This run uses the ASAP7 PDK with modified .lib files. The gates' delay, capacitance and power values were changed, so the results differ from those of the original ASAP7. The other PDK files (.lef, .gds, wire RC) are unchanged.

$ cat src/rtl/luma_pool_8x8.sv
// rtl/luma_pool_8x8.sv - RGB rows to luma, 2x2 average pool, 4 words per 8x8 block on AXI-Stream (POOL_ROUND_EN: rounded pooling)
module luma_pool_8x8 #(
    parameter int FIFO_DEPTH = 4
) (
    input  logic        i_clk,
    input  logic        i_rst,
    input  logic [23:0] input_data1,
    input  logic [23:0] input_data2,
    input  logic [23:0] input_data3,
    input  logic [23:0] input_data4,
    input  logic [23:0] input_data5,
    input  logic [23:0] input_data6,
    input  logic [23:0] input_data7,
    input  logic [23:0] input_data8,
    input  logic        input_valid,
    output logic [31:0] m_axis_data,
    output logic        m_axis_valid,
    input  logic        m_axis_ready,
    output logic        m_axis_last,
    output logic        o_overflow
);

    localparam int AW = $clog2(FIFO_DEPTH);

    logic [7:0][23:0] pix;
    logic [2:0]       row_cnt;
    logic [7:0][7:0]  y_reg;
    logic [7:0][7:0]  line_reg;
    logic             y_valid;
    logic [2:0]       y_row;
    logic [3:0][9:0]  pool_sum;
    logic [31:0]      pool_word;
    logic             push;
    logic             pop;
    logic             wr_en;
    logic             empty;
    logic             full;
    logic [AW:0]      wr_ptr;
    logic [AW:0]      rd_ptr;
    logic [32:0]      mem [FIFO_DEPTH];
    logic [32:0]      head;

    assign pix = {input_data8, input_data7, input_data6, input_data5,
                  input_data4, input_data3, input_data2, input_data1};

    function automatic logic [7:0] luma(input logic [23:0] p);
        logic [15:0] acc;
        acc = 16'd77 * {8'd0, p[23:16]} + 16'd150 * {8'd0, p[15:8]} + 16'd29 * {8'd0, p[7:0]};
        return 8'(acc >> 8);
    endfunction

    // Stage 1: luma per lane, tagged with the row index it belongs to
    always_ff @(posedge i_clk or posedge i_rst) begin
        if (i_rst) begin
            row_cnt <= '0;
            y_reg   <= '0;
            y_valid <= 1'b0;
            y_row   <= '0;
        end else begin
            y_valid <= input_valid;
            if (input_valid) begin
                row_cnt <= row_cnt + 3'd1;
                y_row   <= row_cnt;
                for (int k = 0; k < 8; k++) begin
                    y_reg[k] <= luma(pix[k]);
                end
            end
        end
    end

    always_comb begin
        pool_sum  = '0;
        pool_word = '0;
        for (int j = 0; j < 4; j++) begin
            pool_sum[j] = {2'b00, line_reg[2*j]} + {2'b00, line_reg[2*j+1]}
                        + {2'b00, y_reg[2*j]} + {2'b00, y_reg[2*j+1]};
`ifdef POOL_ROUND_EN
            pool_word[8*j +: 8] = 8'((pool_sum[j] + 10'd2) >> 2);
`else
            pool_word[8*j +: 8] = 8'(pool_sum[j] >> 2);
`endif
        end
    end

    always_ff @(posedge i_clk or posedge i_rst) begin
        if (i_rst) begin
            line_reg <= '0;
        end else if (y_valid && !y_row[0]) begin
            line_reg <= y_reg;
        end
    end

    assign push  = y_valid & y_row[0];
    assign empty = (wr_ptr == rd_ptr);
    assign full  = ((wr_ptr ^ rd_ptr) == {1'b1, {AW{1'b0}}});
    assign pop   = m_axis_valid & m_axis_ready;
    // A pop in the same cycle frees the slot, so a push into a full FIFO still lands
    assign wr_en = push & (~full | pop);

    always_ff @(posedge i_clk) begin
        if (wr_en) begin
            mem[wr_ptr[AW-1:0]] <= {(y_row == 3'd7), pool_word};
        end
    end

    always_ff @(posedge i_clk or posedge i_rst) begin
        if (i_rst) begin
            wr_ptr     <= '0;
            rd_ptr     <= '0;
            o_overflow <= 1'b0;
        end else begin
            if (wr_en) begin
                wr_ptr <= wr_ptr + 1'b1;
            end
            if (pop) begin
                rd_ptr <= rd_ptr + 1'b1;
            end
            if (push && full && !pop) begin
                o_overflow <= 1'b1;
            end
        end
    end

    assign head         = empty ? 33'd0 : mem[rd_ptr[AW-1:0]];
    assign m_axis_valid = ~empty;
    assign m_axis_data  = head[31:0];
    assign m_axis_last  = head[32];

endmodule

$ cat config.mk
export PLATFORM = asap7
export DESIGN_NAME = luma_pool_8x8
export DESIGN_NICKNAME = d
export VERILOG_FILES = /design/src/rtl/luma_pool_8x8.sv
export SDC_FILE = /design/constraint.sdc
export NUM_CORES = 2
export LEC_CHECK = 0
export BUFFER_PORTS_ARGS = -buffer_cell BUFx2_ASAP7_75t_R
export CAP_MARGIN = 10
export CORE_MARGIN = 2
export CORE_UTILIZATION = 65
export CORNER = TC
export CTS_BUF_LIST = BUFx8_ASAP7_75t_R
export CTS_CLUSTER_SIZE = 10
export DETAILED_ROUTE_END_ITERATION = 6
export GPL_TIMING_DRIVEN = 0
export PLACE_DENSITY = 0.89
export SLEW_MARGIN = 15
export SYNTH_ARGS = -nofsm -noshare
export SYNTH_HDL_FRONTEND = slang
export SYNTH_SLANG_ARGS = --single-unit
export TC_NLDM_LIB_FILES = /design/modified/asap7sc7p5t_AO_RVT_TT_nldm_211120.lib /design/modified/asap7sc7p5t_INVBUF_RVT_TT_nldm_220122.lib /design/modified/asap7sc7p5t_OA_RVT_TT_nldm_211120.lib /design/modified/asap7sc7p5t_SIMPLE_RVT_TT_nldm_211120.lib /design/modified/asap7sc7p5t_SEQ_RVT_TT_nldm_220123.lib
$ cat constraint.sdc
# times in ps, capacitances in fF
create_clock -name i_clk -period 3640 [get_ports i_clk]
set_clock_uncertainty 5 [all_clocks]
set_input_delay 182 -clock i_clk [delete_from_list [all_inputs] [get_ports i_clk]]
set_output_delay 182 -clock i_clk [all_outputs]
set_load 3 [all_outputs]
$ cat asap7_excerpts/config.mk
# Excerpt of asap7/config.mk
# A value set with ?= is a default, which the design's own settings replace.
export DONT_USE_CELLS          = *x1p*_ASAP7* *xp*_ASAP7*
export DONT_USE_CELLS          += SDF* ICG*
export IO_PLACER_H             ?= M4
export IO_PLACER_V             ?= M5
export PLACE_DENSITY ?= 0.60
export MIN_ROUTING_LAYER       ?= M2
export MIN_CLK_ROUTING_LAYER   ?= M4
export MAX_ROUTING_LAYER       ?= M7
$ cat asap7_excerpts/tech.lef
# Excerpt of asap7/lef/asap7_tech_1x_201209.lef
LAYER M2
  TYPE ROUTING ;
  DIRECTION HORIZONTAL ;
  WIDTH 0.018 ;
  PITCH 0.045 0.036 ;
END M2
LAYER M3
  TYPE ROUTING ;
  DIRECTION VERTICAL ;
  PITCH 0.036 ;
  WIDTH 0.018 ;
END M3
LAYER M4
  TYPE ROUTING ;
  DIRECTION HORIZONTAL ;
  PITCH 0.048 ;
  WIDTH 0.024 ;
END M4
LAYER M5
  TYPE ROUTING ;
  DIRECTION VERTICAL ;
  PITCH 0.048 ;
  WIDTH 0.024 ;
END M5
LAYER M6
  TYPE ROUTING ;
  DIRECTION HORIZONTAL ;
  PITCH 0.064 ;
  WIDTH 0.032 ;
END M6
LAYER M7
  TYPE ROUTING ;
  DIRECTION VERTICAL ;
  PITCH 0.064 ;
  WIDTH 0.032 ;
  TYPE ROUTING ;
  DIRECTION VERTICAL ;
END M7
# Excerpt of asap7/lef/asap7sc7p5t_28_R_1x_220121a.lef
SITE asap7sc7p5t
  CLASS CORE ;
  SIZE 0.054 BY 0.270 ;
END asap7sc7p5t
$ cat asap7_excerpts/setRC.tcl
# Excerpt of asap7/setRC.tcl
# kohm/um and fF/um, for estimates until the routed wires are extracted.
set_layer_rc -layer M2 -resistance 4.62311E-02 -capacitance 1.84542E-01
set_layer_rc -layer M3 -resistance 3.63251E-02 -capacitance 1.53955E-01
set_layer_rc -layer M4 -resistance 2.03083E-02 -capacitance 1.89434E-01
set_layer_rc -layer M5 -resistance 1.93005E-02 -capacitance 1.71593E-01
set_layer_rc -layer M6 -resistance 1.18619E-02 -capacitance 1.76146E-01
set_layer_rc -layer M7 -resistance 1.25311E-02 -capacitance 1.47030E-01
set_wire_rc -signal -resistance 3.23151E-02 -capacitance 1.73323E-01
set_wire_rc -clock -resistance 5.13971E-02 -capacitance 1.44549E-01
$ cat asap7_excerpts/modified/cells.lib
/* Modified .lib (not the original ASAP7 values) */
/* An excerpt, not the whole library; the values are the modified ones that the flow read. Cells:
   for some kinds of gate, the type with the most total area after synthesis. Some cells of the
   worst setup path after synthesis are included. Delay tables are given for some arcs of that path,
   cut to the rows and columns near its slews and loads. Of an arc's conditions, only those that set
   its delay on the path are kept. The other tables are samples, cut to their first index points.
   Units and nominal conditions, the same in each file, are given once. Other cells, attributes and
   tables are omitted. */
/* /design/modified/asap7sc7p5t_AO_RVT_TT_nldm_211120.lib (modified) */
library (asap7sc7p5t_AO_RVT_TT_nldm_211120) {
  delay_model : table_lookup;
  capacitive_load_unit (1,ff);
  leakage_power_unit : "1pW";
  time_unit : "1ps";
  voltage_unit : "1V";
  nom_voltage : 0.7;
  lu_table_template (delay_template_7x7_x1) {
    variable_1 : input_net_transition;
    variable_2 : total_output_net_capacitance;
  }
  cell (AO21x1_ASAP7_75t_R) {
    area : 0.08748;
    leakage_power () {
      value : 157.733;
    }
    pin (Y) {
      direction : output;
      function : "(A1 * A2) + (B)";
      timing () {
        related_pin : "A1";
        timing_sense : positive_unate;
        timing_type : combinational;
        cell_rise (delay_template_7x7_x1) {
          index_1 ("5, 10");
          index_2 ("0.72, 1.44");
          values ( \
            "16.1554, 19.3262", \
            "17.2288, 20.3982" \
          );
        }
      }
    }
    pin (A1) {
      direction : input;
      capacitance : 0.422579;
    }
    pin (A2) {
      direction : input;
      capacitance : 0.433215;
    }
    pin (B) {
      direction : input;
      capacitance : 0.43376;
    }
  }
}
/* /design/modified/asap7sc7p5t_INVBUF_RVT_TT_nldm_220122.lib (modified) */
library (asap7sc7p5t_INVBUF_RVT_TT_nldm_211120) {
  lu_table_template (delay_template_7x7_x1) {
    variable_1 : input_net_transition;
    variable_2 : total_output_net_capacitance;
  }
  cell (BUFx2_ASAP7_75t_R) {
    area : 0.0729;
    leakage_power () {
      value : 152.797;
    }
    pin (Y) {
      direction : output;
      function : "A";
      timing () {
        related_pin : "A";
        timing_sense : positive_unate;
        timing_type : combinational;
        cell_fall (delay_template_7x7_x1) {
          index_1 ("5, 10");
          index_2 ("1.44, 2.88, 5.76, 11.52");
          values ( \
            "20.1312, 23.4543, 29.1907, 39.74", \
            "21.9682, 25.3149, 31.052, 41.6018" \
          );
        }
      }
    }
    pin (A) {
      direction : input;
      capacitance : 0.496879;
    }
  }
  cell (INVx1_ASAP7_75t_R) {
    area : 0.04374;
    leakage_power () {
      value : 72.1339;
    }
    pin (Y) {
      direction : output;
      function : "!A";
      timing () {
        related_pin : "A";
        timing_sense : negative_unate;
        timing_type : combinational;
        cell_fall (delay_template_7x7_x1) {
          index_1 ("20, 40, 80");
          index_2 ("0.72, 1.44, 2.88");
          values ( \
            "12.1273, 16.0492, 22.082", \
            "15.9228, 21.3871, 29.4998", \
            "20.829, 28.4615, 39.8359" \
          );
        }
      }
    }
    pin (A) {
      direction : input;
      capacitance : 0.52074;
    }
  }
}
/* /design/modified/asap7sc7p5t_OA_RVT_TT_nldm_211120.lib (modified) */
library (asap7sc7p5t_OA_RVT_TT_nldm_211120) {
  lu_table_template (delay_template_7x7_x1) {
    variable_1 : input_net_transition;
    variable_2 : total_output_net_capacitance;
  }
  cell (OA21x2_ASAP7_75t_R) {
    area : 0.10206;
    leakage_power () {
      value : 336.084;
    }
    pin (Y) {
      direction : output;
      function : "(A1 * B) + (A2 * B)";
    }
    pin (A1) {
      direction : input;
      capacitance : 0.493669;
    }
    pin (A2) {
      direction : input;
      capacitance : 0.520553;
    }
    pin (B) {
      direction : input;
      capacitance : 0.509662;
    }
  }
  cell (OAI21x1_ASAP7_75t_R) {
    area : 0.11664;
    pin (Y) {
      direction : output;
      function : "(!A1 * !A2) + (!B)";
      timing () {
        related_pin : "B";
        timing_sense : negative_unate;
        timing_type : combinational;
        when : "(!A1 * A2)";
        cell_rise (delay_template_7x7_x1) {
          index_1 ("10, 20");
          index_2 ("0.72, 1.44");
          values ( \
            "9.57919, 11.624", \
            "12.6761, 15.4684" \
          );
        }
      }
    }
    pin (A1) {
      direction : input;
      capacitance : 0.990036;
    }
    pin (A2) {
      direction : input;
      capacitance : 0.847722;
    }
    pin (B) {
      direction : input;
      capacitance : 1.11311;
    }
  }
}
/* /design/modified/asap7sc7p5t_SIMPLE_RVT_TT_nldm_211120.lib (modified) */
library (asap7sc7p5t_SIMPLE_RVT_TT_nldm_211120) {
  lu_table_template (delay_template_7x7_x1) {
    variable_1 : input_net_transition;
    variable_2 : total_output_net_capacitance;
  }
  power_lut_template (power_template_7x7_x1) {
    variable_1 : input_transition_time;
    variable_2 : total_output_net_capacitance;
  }
  cell (AND2x2_ASAP7_75t_R) {
    area : 0.08748;
    leakage_power () {
      value : 290.585;
    }
    pin (Y) {
      direction : output;
      function : "(A * B)";
    }
    pin (A) {
      direction : input;
      capacitance : 0.318995;
    }
    pin (B) {
      direction : input;
      capacitance : 0.347373;
    }
  }
  cell (AND3x1_ASAP7_75t_R) {
    area : 0.08748;
    pin (Y) {
      direction : output;
      function : "(A * B * C)";
      timing () {
        related_pin : "B";
        timing_sense : positive_unate;
        timing_type : combinational;
        cell_rise (delay_template_7x7_x1) {
          index_1 ("20, 40");
          index_2 ("0.72, 1.44");
          values ( \
            "47.715, 54.4441", \
            "54.763, 61.7226" \
          );
        }
      }
    }
    pin (A) {
      direction : input;
      capacitance : 0.389238;
    }
    pin (B) {
      direction : input;
      capacitance : 0.36499;
    }
    pin (C) {
      direction : input;
      capacitance : 0.364511;
    }
  }
  cell (FAx1_ASAP7_75t_R) {
    area : 0.20412;
    leakage_power () {
      value : 305.552;
    }
    pin (CON) {
      direction : output;
      function : "(!A * !B) + (!A * !CI) + (!B * !CI)";
      internal_power () {
        related_pin : "CI";
        when : "(!A * B)";
        rise_power (power_template_7x7_x1) {
          index_1 ("5, 10");
          index_2 ("0.72, 1.44, 2.88");
          values ( \
            "0.189593, 0.190329, 0.191027", \
            "0.188252, 0.1889, 0.189758" \
          );
        }
      }
    }
    pin (SN) {
      direction : output;
      function : "(A * B * !CI) + (A * !B * CI) + (!A * B * CI) + (!A * !B * !CI)";
    }
    pin (A) {
      direction : input;
      capacitance : 1.51638;
    }
    pin (B) {
      direction : input;
      capacitance : 1.65727;
    }
    pin (CI) {
      direction : input;
      capacitance : 1.2404;
    }
  }
  cell (MAJx2_ASAP7_75t_R) {
    area : 0.13122;
    pin (Y) {
      direction : output;
      function : "(A * B) + (A * C) + (B * C)";
      timing () {
        related_pin : "B";
        timing_sense : positive_unate;
        timing_type : combinational;
        when : "(A * !C)";
        cell_fall (delay_template_7x7_x1) {
          index_1 ("40, 80");
          index_2 ("1.44, 2.88");
          values ( \
            "55.3002, 60.2628", \
            "69.1732, 74.4047" \
          );
        }
      }
    }
    pin (A) {
      direction : input;
      capacitance : 0.496023;
    }
    pin (B) {
      direction : input;
      capacitance : 0.935999;
    }
    pin (C) {
      direction : input;
      capacitance : 0.795978;
    }
  }
  cell (NAND2x1_ASAP7_75t_R) {
    area : 0.08748;
    leakage_power () {
      value : 106.746;
    }
    pin (Y) {
      direction : output;
      function : "(!A) + (!B)";
      timing () {
        related_pin : "B";
        timing_sense : negative_unate;
        timing_type : combinational;
        cell_rise (delay_template_7x7_x1) {
          index_1 ("10, 20, 40");
          index_2 ("0.72, 1.44, 2.88");
          values ( \
            "12.8041, 16.5924, 23.9933", \
            "16.7686, 21.1427, 28.5409", \
            "22.3976, 28.3655, 37.6566" \
          );
        }
      }
    }
    pin (A) {
      direction : input;
      capacitance : 0.81195;
    }
    pin (B) {
      direction : input;
      capacitance : 0.812071;
    }
  }
  cell (NOR2x1_ASAP7_75t_R) {
    area : 0.08748;
    leakage_power () {
      value : 110.785;
    }
    pin (Y) {
      direction : output;
      function : "(!A * !B)";
      timing () {
        related_pin : "A";
        timing_sense : negative_unate;
        timing_type : combinational;
        cell_rise (delay_template_7x7_x1) {
          index_1 ("5, 10");
          index_2 ("0.72, 1.44");
          values ( \
            "13.7693, 17.9317", \
            "16, 20.1953" \
          );
        }
      }
    }
    pin (A) {
      direction : input;
      capacitance : 0.841142;
    }
    pin (B) {
      direction : input;
      capacitance : 0.854431;
    }
  }
  cell (OR3x1_ASAP7_75t_R) {
    area : 0.08748;
    leakage_power () {
      value : 159.046;
    }
    pin (Y) {
      direction : output;
      function : "(A) + (B) + (C)";
      timing () {
        related_pin : "A";
        timing_sense : positive_unate;
        timing_type : combinational;
        cell_rise (delay_template_7x7_x1) {
          index_1 ("5, 10, 20");
          index_2 ("0.72, 1.44");
          values ( \
            "13.3047, 16.365", \
            "14.9804, 18.0349", \
            "17.8554, 20.9173" \
          );
        }
      }
    }
    pin (A) {
      direction : input;
      capacitance : 0.485037;
    }
    pin (B) {
      direction : input;
      capacitance : 0.453511;
    }
    pin (C) {
      direction : input;
      capacitance : 0.453745;
    }
  }
  cell (TIEHIx1_ASAP7_75t_R) {
    area : 0.04374;
    leakage_power () {
      value : 1.95534;
    }
    pin (H) {
      direction : output;
      function : "1";
    }
  }
  cell (XNOR2x2_ASAP7_75t_R) {
    area : 0.16038;
    leakage_power () {
      value : 508.555;
    }
    pin (Y) {
      direction : output;
      function : "(A * B) + (!A * !B)";
      timing () {
        related_pin : "B";
        timing_sense : negative_unate;
        timing_type : combinational;
        when : "!A";
        cell_fall (delay_template_7x7_x1) {
          index_1 ("20, 40, 80, 160");
          index_2 ("1.44, 2.88, 5.76");
          values ( \
            "69.2111, 75.8082, 86.5573", \
            "76.3129, 82.9013, 93.6416", \
            "86.5019, 93.0427, 103.75", \
            "100.819, 107.384, 118.128" \
          );
        }
      }
      internal_power () {
        related_pin : "B";
        when : "!A";
        rise_power (power_template_7x7_x1) {
          index_1 ("5, 10, 20");
          index_2 ("1.44, 2.88");
          values ( \
            "0.303608, 0.308468", \
            "0.301154, 0.305812", \
            "0.297539, 0.302197" \
          );
        }
      }
    }
    pin (A) {
      direction : input;
      capacitance : 0.836483;
    }
    pin (B) {
      direction : input;
      capacitance : 0.808699;
    }
  }
}
/* /design/modified/asap7sc7p5t_SEQ_RVT_TT_nldm_220123.lib (modified) */
library (asap7sc7p5t_SEQ_RVT_TT_nldm_220123) {
  lu_table_template (delay_template_7x7) {
    variable_1 : input_net_transition;
    variable_2 : total_output_net_capacitance;
  }
  power_lut_template (passive_power_template_7x1) {
    variable_1 : input_transition_time;
  }
  cell (DFFASRHQNx1_ASAP7_75t_R) {
    area : 0.37908;
    leakage_power () {
      value : 352.037;
    }
    pin (QN) {
      direction : output;
      function : "IQN";
      timing () {
        related_pin : "CLK";
        timing_sense : non_unate;
        timing_type : rising_edge;
        cell_rise (delay_template_7x7) {
          index_1 ("5, 10");
          index_2 ("0.72, 1.44");
          values ( \
            "71.8004, 79.0616", \
            "74.215, 81.4738" \
          );
        }
      }
    }
    pin (CLK) {
      direction : input;
      capacitance : 0.398093;
      internal_power () {
        when : "(!D * !RESETN * !SETN * !QN)";
        rise_power (passive_power_template_7x1) {
          index_1 ("5, 10");
          values ( \
            "0.178899, 0.176952" \
          );
        }
      }
    }
    pin (D) {
      direction : input;
      capacitance : 0.483044;
    }
    pin (RESETN) {
      direction : input;
      capacitance : 0.636219;
    }
    pin (SETN) {
      direction : input;
      capacitance : 0.928327;
    }
    ff (IQN,IQNN) {
      clear : "!SETN";
      clocked_on : "CLK";
      next_state : "!D";
      preset : "!RESETN";
    }
  }
}
Results with the modified .lib:
Word-level counts from Yosys, hierarchy flattened --
Memory sizes are Yosys's and may differ from the RTL's. Cells that the tools add are included.
Word-level totals: register bits 142, latch bits 0, memory bits (writable) 132, memory bits (read-only) 0, input bits 196, output and inout bits 35, word-level logic and storage cells 96, memories 1
Operators by class: $add $sub $neg 31, multipliers 24, divide/modulo/power cells 0, $lt $le $gt $ge 0, equal/unequal tests 3, shift operators 0, multiplexer cells 3, bitwise gates (word level) 7, reduce and logical (&&, ||, !) cells 5
Memory list:
- mem | depth 4, width 33, read ports 1, clocked after memory_dff 0, write ports 1, RTL line 40 | logic [32:0] mem [FIFO_DEPTH];
Operators with widths (count):
- multiplier 7 x 8 -> 15 bit (first input constant) | 16
- adder 15 x 16 -> 16 bit | 8
- adder 16 x 13 -> 16 bit | 8
- multiplier 5 x 8 -> 13 bit (first input constant) | 8
- adder 10 x 8 -> 10 bit | 4
- adder 9 x 8 -> 10 bit | 4
- adder 8 x 8 -> 9 bit | 4
- two-way mux 33 bit | 1
- adder 3 x 1 -> 3 bit (second input constant) | 3
- == test 3 bit (second input constant) | 2
- AND 1 bit | 3
- == test 3 bit | 1
- logical AND 1 bit | 3
- XOR 3 bit | 1
- zero test 1 bit | 2
- two-way mux 1 bit | 2
- NOT 1 bit | 2
- bitwise OR 1 bit | 1

Logic depth before layout (Yosys ltp) --
depth after elaboration 7, depth in mapped cells 31, mapped depth without buffers 30

Least setup slack after synthesis --
OpenSTA, ideal clock, no wires.
path kind in2reg, start point in input_data3[11], end point reg y_reg[22] in the netlist's numbering, library setup time 27.9 ps, data arrival time 1536.4 ps, data required time 3607.1 ps, path slack 2070.7 ps, cell stages on the path 29, path buffers 1, cells stage by stage BUFx2 -> INVx1 -> FAx1 -> XNOR2x2 -> XNOR2x2 -> INVx1 -> FAx1 -> XNOR2x2 -> XNOR2x2 -> FAx1 -> INVx1 -> FAx1 -> INVx1 -> FAx1 -> INVx1 -> FAx1 -> INVx1 -> FAx1 -> MAJx2 -> MAJx2 -> INVx1 -> FAx1 -> AND2x2 -> MAJx2 -> OAI21x1 -> AND3x1 -> XNOR2x2 -> NAND2x1 -> OA21x2
Between the ends: longest elaborated chain between the ends 3
Ends and longest elaborated chain:
- from (decl) | RTL line 9 | input logic [23:0] input_data3,
- multiplier 7 x 8 -> 15 bit | RTL line 48 | acc = 16'd77 * {8'd0, p[23:16]} + 16'd150 * {8'd0, p[15:8]} + 16'd29 * {8'd0, p[7:0]};
- adder 15 x 16 -> 16 bit | RTL line 48
- adder 16 x 13 -> 16 bit | RTL line 48
- to (signal, indexed assignment) | RTL line 65 | y_reg[k] <= luma(pix[k]);
- to (decl) | RTL line 27 | logic [7:0][7:0] y_reg;
Every way passes these cells. A chain may end at the register's enable or synchronous reset.

Worst setup path in the final report --
Ends and elaborated chain as after synthesis.

The excerpt's cells in the synthesized netlist --
Cells by type:
- FAx1 | count 522, area of all instances 106.551 um2
- XNOR2x2 | count 338, area of all instances 54.208 um2
- DFFASRHQNx1 | count 142, area of all instances 53.829 um2
- INVx1 | count 856, area of all instances 37.441 um2
- OA21x2 | count 253, area of all instances 25.821 um2
- NAND2x1 | count 281, area of all instances 24.582 um2
- AND2x2 | count 222, area of all instances 19.421 um2
- BUFx2 | count 235, area of all instances 17.132 um2
- MAJx2 | count 125, area of all instances 16.402 um2
- AO21x1 | count 146, area of all instances 12.772 um2
- AND3x1 | count 134, area of all instances 11.722 um2
- OR3x1 | count 99, area of all instances 8.661 um2
- NOR2x1 | count 97, area of all instances 8.486 um2
- OAI21x1 | count 25, area of all instances 2.916 um2
- TIEHIx1 | count 1, area of all instances 0.044 um2
- types not in the excerpt (31) | count 772, area of all instances 125.432 um2
- all cells | count 4248, area of all instances 525.419 um2

Worst setup path after synthesis, arc by arc --
OpenSTA, ideal clock, no wires.
Start of the path: path kind in2reg, input arrival 182.0 ps
Arc by arc:
- BUFx2 | timing arc A to Y, edges fall to fall, input transition 0.0 ps, load 4.79 fF, cell delay 25.4 ps
- INVx1 | timing arc A to Y, edges fall to rise, input transition 22.4 ps, load 4.51 fF, cell delay 34.1 ps
- FAx1 | timing arc B to SN, edges rise to rise, input transition 51.7 ps, load 2.38 fF, cell delay 108.9 ps
- XNOR2x2 | timing arc A to Y, edges rise to fall, input transition 110.5 ps, load 0.84 fF, cell delay 93.6 ps
- XNOR2x2 | timing arc A to Y, edges fall to rise, input transition 20.8 ps, load 1.45 fF, cell delay 59.7 ps
- INVx1 | timing arc A to Y, edges rise to fall, input transition 22.9 ps, load 1.66 fF, cell delay 17.8 ps
- FAx1 | timing arc B to CON, edges fall to rise, input transition 19.8 ps, load 0.81 fF, cell delay 36.4 ps
- XNOR2x2 | timing arc B to Y, edges rise to fall, input transition 63.8 ps, load 0.72 fF, cell delay 79.1 ps
- XNOR2x2 | timing arc B to Y, edges fall to rise, input transition 19.9 ps, load 1.24 fF, cell delay 58.3 ps
- FAx1 | timing arc CI to CON, edges rise to fall, input transition 21.4 ps, load 0.52 fF, cell delay 25.5 ps
- FAx1 | timing arc CON to SN, edges fall to rise, input transition 31.9 ps, load 0.52 fF, cell delay 25.6 ps
- INVx1 | timing arc A to Y, edges rise to fall, input transition 43.8 ps, load 1.24 fF, cell delay 20.5 ps
- (+9 left out)
- FAx1 | timing arc B to CON, edges rise to fall, input transition 34.5 ps, load 1.73 fF, cell delay 43.7 ps
- MAJx2 | timing arc B to Y, edges fall to fall, input transition 53.3 ps, load 0.80 fF, cell delay 57.7 ps
- MAJx2 | timing arc C to Y, edges fall to fall, input transition 16.9 ps, load 1.32 fF, cell delay 42.9 ps
- INVx1 | timing arc A to Y, edges fall to rise, input transition 18.1 ps, load 1.24 fF, cell delay 16.3 ps
- FAx1 | timing arc CI to CON, edges rise to fall, input transition 19.0 ps, load 2.44 fF, cell delay 40.6 ps
- AND2x2 | timing arc B to Y, edges fall to fall, input transition 64.2 ps, load 0.80 fF, cell delay 63.1 ps
- MAJx2 | timing arc C to Y, edges fall to fall, input transition 20.1 ps, load 1.11 fF, cell delay 43.5 ps
- OAI21x1 | timing arc B to Y, edges fall to rise, input transition 18.4 ps, load 0.36 fF, cell delay 10.9 ps
- AND3x1 | timing arc B to Y, edges rise to rise, input transition 31.1 ps, load 0.81 fF, cell delay 52.5 ps
- XNOR2x2 | timing arc B to Y, edges rise to fall, input transition 25.3 ps, load 0.81 fF, cell delay 68.2 ps
- NAND2x1 | timing arc B to Y, edges fall to rise, input transition 18.3 ps, load 0.51 fF, cell delay 14.9 ps
- OA21x2 | timing arc B to Y, edges rise to rise, input transition 21.2 ps, load 0.48 fF, cell delay 29.0 ps
End of the path: data arrival time 1536.4 ps, data required time 3607.1 ps, path slack 2070.7 ps

Results with the modified .lib:
==> impl_metrics.ini <==
[sta]
slew-limit-headroom = 0.241
setup_violations = 0
period_needed_ps = 1615
rsz0062_at_grt = no
max_freq_mhz = 619
tns_ps = 0
fin_crit_sh = 0.444
hold_viol = 0
setup_slack_ps = 2025
tightest_slew_ps = 243
maxSlewViolCount = 0

[synth]
syn_avg_cell_area_um2 = 0.124
synth_comb_area_leader = adder cells
synthFlopType = DFFASRHQNx1
synth_fa_ha_area_frac = 0.234
yosys.cell_types.count = 46
ys_async_sr_fraction = 0.518
synth-simple-area-share = 0.158
yosysTopAreaCellShare = 0.203
synth_area_um2 = 525
synth_area_leader_cell = FAx1
synth_most_common_cell = INVx1
synth-xor-area-share = 0.180
synth_compound_area_frac = 0.148
synth_cells = 4248
synth_common_cells = INVx1, FAx1, XNOR2x2, NAND2x1, OA21x2
yosys_warnings = 1
ys_seq_area_frac = 0.176
synth.area.top_cells = FAx1, XNOR2x2, DFFASRHQNx1
ys_seq_elements = 274

[floorplan]
dieWidth_um = 32.4
coreArea_um2 = 796
start_util = 0.660
dieArea_mm2 = 0.00105
num_io_pins = 231
die_h_um = 32.4
rows = 104

[detailed_routing]
vias = 34900
drtIter0Drc = 793
avgViaCountPerCell = 7.13
drtAntennaViolNets = 0
wl_um = 9740
drtPass1Iterations = 5
wl_per_cell_um = 1.99
drc_errors = 0

[cells_and_area]
drive_gt1_frac = 0.394
diodes = 0
syn2layout_area_growth_pct = 6.89
stdcell_count = 4895
fin_nets = 5332
fillerInstances = 3830
multi_input_area_um2 = 378
seq_area_um2 = 92.3
largest_reg_flops = 132
stdcell_area_um2 = 562

[worst_setup_path]
critPathKind = primary input to flip-flop
worstSetupEndpointType = flip-flop
startpoint_type = primary input
cp.arrival_ps = 1670
cp.required_ps = 3696
critPathMaxFanout = 10

[clocking]
clock_latency_ps = 90
cts.clk_slew.worst_paths_ps = 16
clockBufferDepth = 3
postCtsSetupRepairBufs = 0
ctsHoldBuffers = 0
root_buffer = BUFx8
cts_tree = built
clkSinkCount = 274
cts_buffers = 34
htreeDepth = 2
cts_resized = 0

[global_routing]
grt-busiest-layer = M2
grt_pass1_vias = 33800
grt_max_degree = 47
grt_remaining_overflow = 0
grt_pass1_wl_um = 16100
use_m4 = 0.0226
use_m2 = 0.255
grt.total_usage = 0.113
grt_util_m3 = 0.246

[placed_design]
place.gp.congestion = 0.593
dpl_worst_slack_ps = 1936
place_inst = 4839
portBuffers = 186
place_area_um2 = 554
detailed_place_hpwl_um = 8420

[min_path]
worstHoldPathType = flip-flop to flip-flop

[flow_run]
max_cap_viol_count = 0

[outcome]
outcome = complete, no violations
-- worst paths after layout --
check / slack, ps / depth (start not counted) / from / endpoint
max in group asynchronous: 3413 / 4 / i_rst / line_reg[61]
setup / recovery: 2025 / 28 / input_data3[11] / y_reg[22]
setup reg to reg: 2670 / 21 / y_reg[9] / mem[0][6]
hold / removal: 64 / 1 / mem[0][20] / mem[0][20]
min in group asynchronous: 91 / 2 / i_rst / y_reg[31]
hold reg to reg: 64 / 1 / mem[0][20] / mem[0][20]
-- metal layers --
layer,vias to the layer above,routed length (µm)
M7,-,0
M6,0,0
M5,2,366
M4,237,1130
M3,2278,5120
M2,19800,3120
M1,12600,-
-- kinds of logic after synthesis --
kind of cell	after synthesis
buffers and inverters	1095
adders and majority gates	647
DFF	274
other	1
and+or+nand+nor	933
AOI/OAI and AO/OA	712
xor gates and xnor gates	586
-- layout make-up --
cell class | instances | share of cell area
buffer | 239 | 0.0312
tie | 142 | 0.0111
sequential | 274 | 0.164
tap | 261 | 0.0136
clock inverter | 18 | 0.00197
timing repair buffer | 189 | 0.0261
multi-input combinational | 2878 | 0.673
clock buffer | 38 | 0.0118
inverter | 856 | 0.0667
-- through the flow --
stage / hold slack [ps] / util
2_1_floorplan: 62.4 / -
3_3_place_gp: 63.7 / 0.694
3_5_place_dp: 64.4 / 0.696
4_1_cts: 64.6 / 0.706
5_1_grt: 65.4 / 0.706
6_report: 64.2 / 0.706
-- cell usage in the layout, fill, tap and decap left out, types with 132 or more instances in the layout --
cell type    instances
AO21x1             146
XNOR2x2            338
DFFHQNx1           132
AND2x2             222
DFFASRHQNx1        142
BUFx2              421
AND3x1             134
TIEHIx1            142
NAND2x1            281
OA21x2             253
INVx1              870
XOR2x2             224
FAx1               522
-- worst max-delay path, stage by stage --
cell     delay (ps)
BUFx2            23
BUFx2            35
INVx1            39
FAx1            131
NAND3x1          60
FAx1            137
XNOR2x2          95
XNOR2x2          60
FAx1             55
INVx1            22
FAx1             62
INVx1            24
FAx1             58
INVx1            23
FAx1            112
INVx1            34
FAx1             48
MAJx2            60
MAJx2            44
INVx1            17
FAx1             43
AND2x2           65
MAJx2            45
OAI21x1          12
AND3x1           56
XNOR2x2          74
NAND2x1          18
OA21x2           31
Power is left out: the tool's default activity adds up to more than one toggle a clock period on the data nets, which glitch-free logic cannot reach.
